`config.mk`:
```
export PLATFORM = ihp-sg13g2
export DESIGN_NAME = uart_tx_fifo
export DESIGN_NICKNAME = d
export VERILOG_FILES = /design/src/rtl/uart_tx_fifo.sv
export SDC_FILE = /design/constraint.sdc
export NUM_CORES = 1
export LEC_CHECK = 0
export BUFFER_PORTS_ARGS = -buffer_cell sg13g2_buf_4
export CORE_ASPECT_RATIO = 0.75
export CORE_UTILIZATION = 40
export DETAILED_ROUTE_END_ITERATION = 10
export SKIP_LAST_GASP = 1
export SYNTH_ARGS = -nofsm -noshare
export SYNTH_HDL_FRONTEND = slang
export SYNTH_SLANG_ARGS = --single-unit
```
`constraint.sdc`:
```
create_clock -name clk -period 1.25 [get_ports clk]
set_input_delay 0.125 -clock clk [delete_from_list [all_inputs] [get_ports clk]]
set_output_delay 0.125 -clock clk [all_outputs]
set_load 0.02 [all_outputs]
```
`src/rtl/uart_tx_fifo.sv`:
```
// Buffered UART transmitter: ready/valid input FIFO feeding a frame serialiser with
// runtime-selectable parity and stop-bit count; the bit timer restarts at every frame.
module uart_tx_fifo #(
    parameter int DATA_BITS  = 8,
    parameter int DIVISOR    = 32,
    parameter int FIFO_DEPTH = 4
) (
    input  logic                          clk,
    input  logic                          rst,
    input  logic [DATA_BITS-1:0]          in_data,
    input  logic                          in_valid,
    output logic                          in_ready,
    input  logic                          parity_en,
    input  logic                          parity_odd,
    input  logic                          two_stop,
    output logic                          txo,
    output logic                          busy,
    output logic [$clog2(FIFO_DEPTH):0]   fifo_level
);

    localparam int AW = $clog2(FIFO_DEPTH);
    localparam int LW = AW + 1;
    localparam int CW = $clog2(DIVISOR);
    localparam int BW = $clog2(DATA_BITS);

    localparam logic [LW-1:0] LVL_FULL  = LW'(FIFO_DEPTH);
    localparam logic [LW-1:0] LVL_ONE   = LW'(1);
    localparam logic [LW-1:0] LVL_ZERO  = LW'(0);
    localparam logic [AW-1:0] PTR_ONE   = AW'(1);
    localparam logic [AW-1:0] PTR_ZERO  = AW'(0);
    localparam logic [CW-1:0] BAUD_LAST = CW'(DIVISOR - 1);
    localparam logic [CW-1:0] BAUD_ONE  = CW'(1);
    localparam logic [CW-1:0] BAUD_ZERO = CW'(0);
    localparam logic [BW-1:0] BIT_LAST  = BW'(DATA_BITS - 1);
    localparam logic [BW-1:0] BIT_ONE   = BW'(1);
    localparam logic [BW-1:0] BIT_ZERO  = BW'(0);

    typedef enum logic [2:0] {
        IDLE   = 3'd0,
        START  = 3'd1,
        DATA   = 3'd2,
        PARITY = 3'd3,
        STOP   = 3'd4
    } state_e;

    logic [DATA_BITS-1:0] mem_q [FIFO_DEPTH];
    logic [AW-1:0]        wr_ptr_q;
    logic [AW-1:0]        rd_ptr_q;
    logic [LW-1:0]        level_q;
    logic [LW-1:0]        level_d;
    logic                 in_ready_q;

    state_e               state_q;
    logic [CW-1:0]        baud_q;
    logic [BW-1:0]        bit_idx_q;
    logic [DATA_BITS-1:0] shift_q;
    logic                 par_q;
    logic                 par_en_q;
    logic                 two_stop_q;
    logic                 stop2_q;
    logic                 txo_q;
    logic                 busy_q;

    logic                 push_s;
    logic                 pop_s;
    logic                 fifo_empty_s;
    logic                 bit_end_s;
    logic                 frame_end_s;
    logic                 next_idle_s;
    logic [DATA_BITS-1:0] head_s;

    function automatic logic parity_f(input logic [DATA_BITS-1:0] d, input logic odd);
        return odd ? ~^d : ^d;
    endfunction

    // Handshake, frame-boundary decode and next FIFO level.
    always_comb begin
        fifo_empty_s = (level_q == LVL_ZERO);
        push_s       = in_valid & in_ready_q;
        bit_end_s    = (state_q != IDLE) && (baud_q == BAUD_LAST);
        frame_end_s  = (state_q == STOP) && bit_end_s && (!two_stop_q || stop2_q);
        pop_s        = ((state_q == IDLE) || frame_end_s) && !fifo_empty_s;
        next_idle_s  = ((state_q == IDLE) || frame_end_s) && fifo_empty_s;
        head_s       = mem_q[rd_ptr_q];
        case ({push_s, pop_s})
            2'b10:   level_d = level_q + LVL_ONE;
            2'b01:   level_d = level_q - LVL_ONE;
            default: level_d = level_q;
        endcase
    end

    // FIFO storage; contents need no reset because the pointers define validity.
    always_ff @(posedge clk) begin
        if (push_s) begin
            mem_q[wr_ptr_q] <= in_data;
        end
    end

    // FIFO pointers, occupancy and the registered ready flag.
    always_ff @(posedge clk or posedge rst) begin
        if (rst) begin
            wr_ptr_q   <= PTR_ZERO;
            rd_ptr_q   <= PTR_ZERO;
            level_q    <= LVL_ZERO;
            in_ready_q <= 1'b1;
        end else begin
            if (push_s) begin
                wr_ptr_q <= wr_ptr_q + PTR_ONE;
            end
            if (pop_s) begin
                rd_ptr_q <= rd_ptr_q + PTR_ONE;
            end
            level_q    <= level_d;
            in_ready_q <= (level_d != LVL_FULL);
        end
    end

    // Frame serialiser; a pop always starts a new frame, including straight out of STOP.
    always_ff @(posedge clk or posedge rst) begin
        if (rst) begin
            state_q    <= IDLE;
            baud_q     <= BAUD_ZERO;
            bit_idx_q  <= BIT_ZERO;
            shift_q    <= {DATA_BITS{1'b0}};
            par_q      <= 1'b0;
            par_en_q   <= 1'b0;
            two_stop_q <= 1'b0;
            stop2_q    <= 1'b0;
            txo_q      <= 1'b1;
            busy_q     <= 1'b0;
        end else begin
            busy_q <= !next_idle_s || (level_d != LVL_ZERO);
            if (pop_s) begin
                shift_q    <= head_s;
                par_q      <= parity_f(head_s, parity_odd);
                par_en_q   <= parity_en;
                two_stop_q <= two_stop;
                stop2_q    <= 1'b0;
                bit_idx_q  <= BIT_ZERO;
                baud_q     <= BAUD_ZERO;
                txo_q      <= 1'b0;
                state_q    <= START;
            end else if (state_q == IDLE) begin
                baud_q <= BAUD_ZERO;
                txo_q  <= 1'b1;
            end else begin
                baud_q <= bit_end_s ? BAUD_ZERO : baud_q + BAUD_ONE;
                if (bit_end_s) begin
                    case (state_q)
                        START: begin
                            txo_q     <= shift_q[0];
                            bit_idx_q <= BIT_ZERO;
                            state_q   <= DATA;
                        end
                        DATA: begin
                            if (bit_idx_q == BIT_LAST) begin
                                stop2_q <= 1'b0;
                                if (par_en_q) begin
                                    txo_q   <= par_q;
                                    state_q <= PARITY;
                                end else begin
                                    txo_q   <= 1'b1;
                                    state_q <= STOP;
                                end
                            end else begin
                                txo_q     <= shift_q[1];
                                shift_q   <= {1'b0, shift_q[DATA_BITS-1:1]};
                                bit_idx_q <= bit_idx_q + BIT_ONE;
                            end
                        end
                        PARITY: begin
                            txo_q   <= 1'b1;
                            stop2_q <= 1'b0;
                            state_q <= STOP;
                        end
                        STOP: begin
                            txo_q <= 1'b1;
                            if (frame_end_s) begin
                                state_q <= IDLE;
                            end else begin
                                stop2_q <= 1'b1;
                            end
                        end
                        default: begin
                            txo_q   <= 1'b1;
                            state_q <= IDLE;
                        end
                    endcase
                end
            end
        end
    end

    assign in_ready   = in_ready_q;
    assign txo        = txo_q;
    assign busy       = busy_q;
    assign fifo_level = level_q;

endmodule
```
* After elaboration in Yosys (flattened, before gate mapping)
Memory sizes are Yosys's and may differ from the RTL's.
Index checks and enable logic that the tools add are counted.
W data, S select, Z words.
** Storage, ports and cells
- Memories kept :: 1
- Input port bits :: 14
- Bits in writable memories :: 32
- Output and inout port bits :: 6
- Register bits after elaboration :: 33
- Word-level logic and storage cells :: 99
** Memory list
- mem_q :: depth 4, bits a word 8, rd ports 1, clocked after memory_dff 0, wr ports 1, line 46 : logic [DATA_BITS-1:0] mem_q [FIFO_DEPTH];
** Cells by class
- Eq/ne operators :: 15
- Add/sub/neg operators :: 6
- Bitwise operators :: 1
- Multiplexer cells :: 36
- Reduce and logical (&&, ||, !) cells :: 26
** Operators by type and width (number)
- $mux W8 :: 5
- $mux W3 :: 10
- $mux W5 :: 3
- $ne A3 B3 Y1 const B :: 5
- $mux W1 :: 13
- $pmux W3 S2 :: 2
- $pmux W3 S4 :: 1
- $reduce_and A4 Y1 :: 3
- $reduce_bool A3 Y1 :: 4
- $reduce_xnor A8 Y1 :: 1
- $reduce_xor A8 Y1 :: 1
- $add A3 B1 Y3 const B :: 2
- $eq A3 B2 Y1 const B :: 2
- $eq A3 B3 Y1 const B :: 2
- $logic_not A3 Y1 :: 2
- $add A5 B1 Y5 const B :: 1
- $eq A5 B5 Y1 const B :: 1
- $logic_and A1 B1 Y1 :: 5
- $reduce_and A5 Y1 :: 1
- $add A2 B1 Y2 const B :: 2
- $ne A2 B2 Y1 const B :: 2
- $reduce_bool A2 Y1 :: 2
- $reduce_bool A4 Y1 :: 1
- $eq A3 B1 Y1 const B :: 1
- other kinds (8) :: 12

* Longest topological paths before layout
- Depth after elaboration :: 10
- Mapped depth :: 8
- Gate-level depth less buffers :: 6

* Worst setup path before layout
OpenSTA, ideal clock, no wires.
- Path type :: register to register
- Start :: reg state_q[1]
- End :: reg shift_q[2]
- Clock period less this slack :: 1201 ps
- Slack :: 49 ps
- Cell stages (with the launch flop) :: 6
- Required time :: 1128 ps
- Data arrival time :: 1079 ps
- Library setup time :: 122 ps
- Path buffers :: 0
- Cells stage by stage :: dfrbpq_1 -> nor2b_2 -> nand3_1 -> nor3_2 -> mux2_1 -> mux2_1
** Between the ends
- Word-level cells in the longest chain between the ends :: 8
- Elaborated cells between the ends (all ways) :: 15
- Those cells by class :: eq/ne: 4; mux: 1; reduce/logical: 10
** RTL lines
- from (decl) :: line 53 : state_e state_q;
- from (signal assigned) :: line 121 : state_q <= IDLE;
- from (signal assigned) :: line 142 : state_q <= START;
- from (signal assigned) :: line 153 : state_q <= DATA;
- $reduce_bool A3 Y1 :: line 80 : bit_end_s = (state_q != IDLE) && (baud_q == BAUD_LAST);
- $logic_and A1 B1 Y1 :: line 80
- $logic_and A1 B1 Y1 (2 in a row) :: line 81 : frame_end_s = (state_q == STOP) && bit_end_s && (!two_stop_q || stop2_q);
- $logic_or A1 B1 Y1 :: line 82 : pop_s = ((state_q == IDLE) || frame_end_s) && !fifo_empty_s;
- $logic_and A1 B1 Y1 :: line 82
- $ne A2 B2 Y1 (no line) or $reduce_bool A2 Y1 (tied branches)
- $reduce_and A4 Y1 (no line)
- to (signal assigned) :: line 124 : shift_q <= {DATA_BITS{1'b0}};
- to (signal assigned) :: line 134 : shift_q <= head_s;
- to (signal assigned) :: line 167 : shift_q <= {1'b0, shift_q[DATA_BITS-1:1]};
- to (decl) :: line 56 : logic [DATA_BITS-1:0] shift_q;
Several ways; a longest one is shown, not always the timed one.
A chain may end at the register's enable or synchronous reset.

* Worst setup path after layout
- Start :: reg rd_ptr_q[0]
- End :: reg par_q
** Between the ends
- Word-level cells in the longest chain between the ends :: 3
- Elaborated cells between the ends (all ways) :: 4
- Those cells by class :: mux: 1; reduce/logical: 2; memory: 1
** RTL lines
- from (decl) :: line 48 : logic [AW-1:0] rd_ptr_q;
- from (signal assigned) :: line 111 : rd_ptr_q <= rd_ptr_q + PTR_ONE;
- $mem_v2 Z4 W8 (*)
- $reduce_xor A8 Y1 or $reduce_xnor A8 Y1 (tied branches) :: line 73 : return odd ? ~^d : ^d;
- $mux W1 (*) :: line 73
- to (signal assigned) :: line 135 : par_q <= parity_f(head_s, parity_odd);
- to (decl) :: line 57 : logic par_q;
Mark *: on every way between the ends. The rest lies on a longest branch, timed or not.

==> summary by stage <==
Outcome
The run finished, with violations left. The final reports fail on fanout limit.

Route
The wire length on Metal2 is 4.40 mm. The detailed router finished its first iteration with 90 violations. The wire length on Metal4 is 114 um. The highest metal layer used by the detailed router is Metal4. Before antenna repair, the detailed router went through 4 iterations. The per-cell routed wire length is 23.4 um.

The final wirelength is 9.03 mm. In this run the remaining antenna-violating nets after routing total 0. The final route contains 2199 vias. The detail-routed via count per cell is 5.70.

After detailed routing, the Metal3 layer carries 4.52 mm of wire. The number of remaining DRC errors is 0.

Global routing
The number of global-route vias before repair came to 2352. The final global-route overflow total is 0. The number of antenna violations at the first check in global routing is 0. The combined global-route utilization of all metal layers is 0.0546. The first global-routing pass estimated 14.7 mm of wire. Entering global routing, the biggest net connects 17 pins.

Synthesis
The number of cells produced by synthesis is 254. In the post-synthesis netlist, the biggest area contributors are dfrbpq_1 (56%), mux2_1 (14%), mux4_1 (5.3%). Of the synthesized area, sequential elements account for 0.559. The main combinational cell family by area after synthesis is multiplexers.

The fraction of synthesized area in multiplexers is 0.197. The number of distinct library cells after synthesis is 34. Counting flops and latches in the post-synthesis netlist gives 65. The cell taking the most area after synthesis is dfrbpq_1. For this run, the number of Yosys warnings is 1.

The xor and xnor fraction of the mapped netlist area is 0.0509. The mean area per synthesized cell is 22.4 um^2. The primary flip-flop cell chosen by synthesis mapping is dfrbpq_1. The fraction of the mapped netlist area in compound gates is 0.0414.

The synthesized netlist occupies a cell area of 5700 um^2. The share of synthesized area in the top cell type comes to 0.559. Of the total synthesized cell area, the portion taken by AND, OR, NAND and NOR gates is 0.126.

Critical path
The most critical setup path has its startpoint at rd_ptr_q[0]. The beginning of the worst register-to-register path is rd_ptr_q[0]. The slack of the worst reg-to-reg path is 0.04 ns. The critical path is of the register to register type. The instance count on the critical path is 7.

By instance count, the cell type seen most on the critical path is xnor2_1. The largest fanout on the critical path is 5. The element type at the critical path start is a register. Among all stages on the critical path, the largest delay is contributed by mux4_1. The worst reg-to-reg path cell count is 7. Data arrives at the worst endpoint at 1.41 ns.

At the worst endpoint, the required time is 1.45 ns. The critical path buffer and inverter count is 1. The category of the worst setup path capture point is a register.

For this run, the slowest stage of the critical path takes 0.25 ns. Traced cell by cell, the critical path runs through buf_8, mux4_1, xnor2_1, xnor2_1, xnor2_1, xnor2_1, o21ai_1. The worst register-to-register path ends at par_q. The endpoint of the most critical setup path is par_q.

The critical path's top delay family is XOR/XNOR gates.

Floorplanning
The design received a total of 0 well taps at floorplan. After floorplanning, the core was sized to cover 13500 um^2. From bottom edge to top edge, the die measures 138 um. The full die area is 23900 um^2. The chip width is 173 um. In this run the core area contains 26 standard-cell rows. Pin placement for this block handled 20 I/O pins. For this configuration, the core starts out at a cell density of 0.422.

Timing
Setup repair after global routing could not meet its margin everywhere. The time the final worst path needs with I/O delays and setup is 1.21 ns. The final max-slew violation count is 0. The max-fanout violation count is 1.

At the pin with the least slew margin, the transition time is 0.282 ns. Across the routed clock network, the largest skew measured is 0.00696 ns. The achievable frequency is 827 MHz. In the finished design, the share of the clock period the worst path needs comes to 0.968. The smallest setup slack after layout is 0.0401 ns. The final hold violation count is 0. Setup violations remaining at the end of the flow were counted as 0.

The worst slew slack as a fraction of its limit is 0.888.

Place
At the end of routability-driven placement, the weighted congestion stood at 0.479. The placed instances occupy a cell area of 6440 um^2. The worst slack at placement is 0.0185 ns.

The number of placed instances, taps included, is 335. Once detailed placement completed, the half-perimeter wirelength came to 6.60 mm. The number of buffers inserted by port buffering is 19.

Worst hold path
The path class of the tightest hold or removal check is input port to register.

Clock tree
The total number of H-tree levels is 4. The clock root buffer master is buf_4. The number of clock buffers inserted by TritonCTS is 17. After clock tree synthesis, the clock-pin slew on the worst setup and hold paths is 0.03 ns. The clock drives 65 sinks. The later pin in the worst-skew pair is clocked with a latency of 0.33 ns. The TritonCTS clock tree is built. No sink is reached through more buffers than the 2 on the longest clock path.

Cells and area
0 antenna diodes ended up in the layout. The fraction of layout instances using a drive strength above 1 is 0.166. The sequential cells in the finished layout cover a total of 3190 um^2. The area of all placed cells without fillers is 7160 um^2.

Summing all multi-input logic gate instances after layout gives 2380 um^2. The number of filler instances in the final layout is 738. The final cell count without fillers is 386. From synthesis to final layout, the design area changed by 25.7%.

After the last flow step, the layout net total stands at 387.

Flow run
Across the run, the number of max-cap violations was 0.

Pwr
The static power due to leakage is 440 nW. The worst-case IR drop observed on VDD is 0.0120 V. The total power divided by cell area is 1250 nW/um^2.
==> layout make-up <==
type | instances | share of cell area
multi-input cells | 173 | 0.332
tie cells | 32 | 0.0324
clock inverters | 15 | 0.0114
repair buffers | 74 | 0.116
flip-flops and latches | 65 | 0.446
clock buffers | 17 | 0.0547
inverters | 10 | 0.00785
==> Yosys cell counts (3+ instances only) <==
cell type	n
nand2b_1	4
mux4_1	8
xnor2_1	15
dfrbpq_1	65
nor3_2	5
nor2_2	3
mux2_1	45
nor2_1	12
nand3_1	12
xor2_1	5
o21ai_1	15
nor2b_1	4
nor3_1	4
a21oi_1	5
inv_1	9
nand2_1	16
a22oi_1	5
==> worst min path at each step <==
stage | cells after the start | to | slack [ns] | start
after detailed placement | 2 | stop2_q | 0.28 | stop2_q
after global placement | 2 | stop2_q | 0.27 | stop2_q
final | 3 | busy | 0.09 | in_valid
after CTS | 3 | busy | 0.09 | in_valid
after global routing | 3 | busy | 0.07 | in_valid
after floorplan | 1 | mem_q[0][0] | 0.25 | in_data[0]
==> what timing repair did <==
action / in CTS / in global routing
hold buffers: 10 / 0
hold endpoints to repair: 29 / 0
setup buffers: 0 / 9
setup endpoints to repair: 0 / 18
gates resized for setup: 0 / 8
==> routing by layer <==
| layer | vias to the layer above | GRT usage |
|---|---|---|
| Metal4 | 0 | 0.000380 |
| Metal1 | 1181 | - |
| Metal5 | - | 0 |
| Metal3 | 22 | 0.0963 |
| Metal2 | 996 | 0.125 |
==> tightest hold or removal path: cells and delay by family <==
kind / cells / cell delay, ns
simple gates: 2 / 0.20
buf+inv: 1 / 0.06
==> state kept, by name, indices dropped and copies added, names as in the netlist, 2 cells and up <==
name and flops:
rd_ptr_q 2, shift_q 8, state_q 3, mem_q 32, baud_q 5, wr_ptr_q 2
bit_idx_q 3, fifo_level 3
==> metrics by stage <==
stage	util	setup TNS (ns)	hold slack, ns	total power [mW]
finish	0.531	0	0.0930	8.99
global route	0.531	-0.0754	0.0736	9.48
CTS	0.524	0	0.0942	8.97
detailed placement	0.477	0	0.278	7.30
global placement	0.477	0	0.274	7.25
floorplan	-	0	0.254	6.61
==> cells in the final DEF (no fill, tap or decap), types with 6 or more instances in the layout <==
cell type / n
buf_1: 36
buf_4: 21
buf_8: 19
dfrbpq_1: 61
dlygate4sd3_1: 10
inv_1: 24
mux2_1: 45
mux4_1: 8
nand2_1: 16
nand3_1: 12
nor2_1: 12
nor3_2: 6
o21ai_1: 15
tiehi: 32
xnor2_1: 15
==> power by group <==
part | total [mW] | internal (mW) | switching [mW]
combinational | 2.77 | 1.62 | 1.15
sequential | 4.59 | 4.16 | 0.429
clock | 1.63 | 0.999 | 0.626
total | 8.99 | 6.78 | 2.20
==> cell families after synthesis <==
family	count (synthesis)
muxes	53
and+or+nand+nor	75
AOI/OAI and AO/OA	25
buffers and inverters	15
DFF	65
xor gates and xnor gates	20
other	1
No activity file was read; power rests on OpenSTA's default activity.
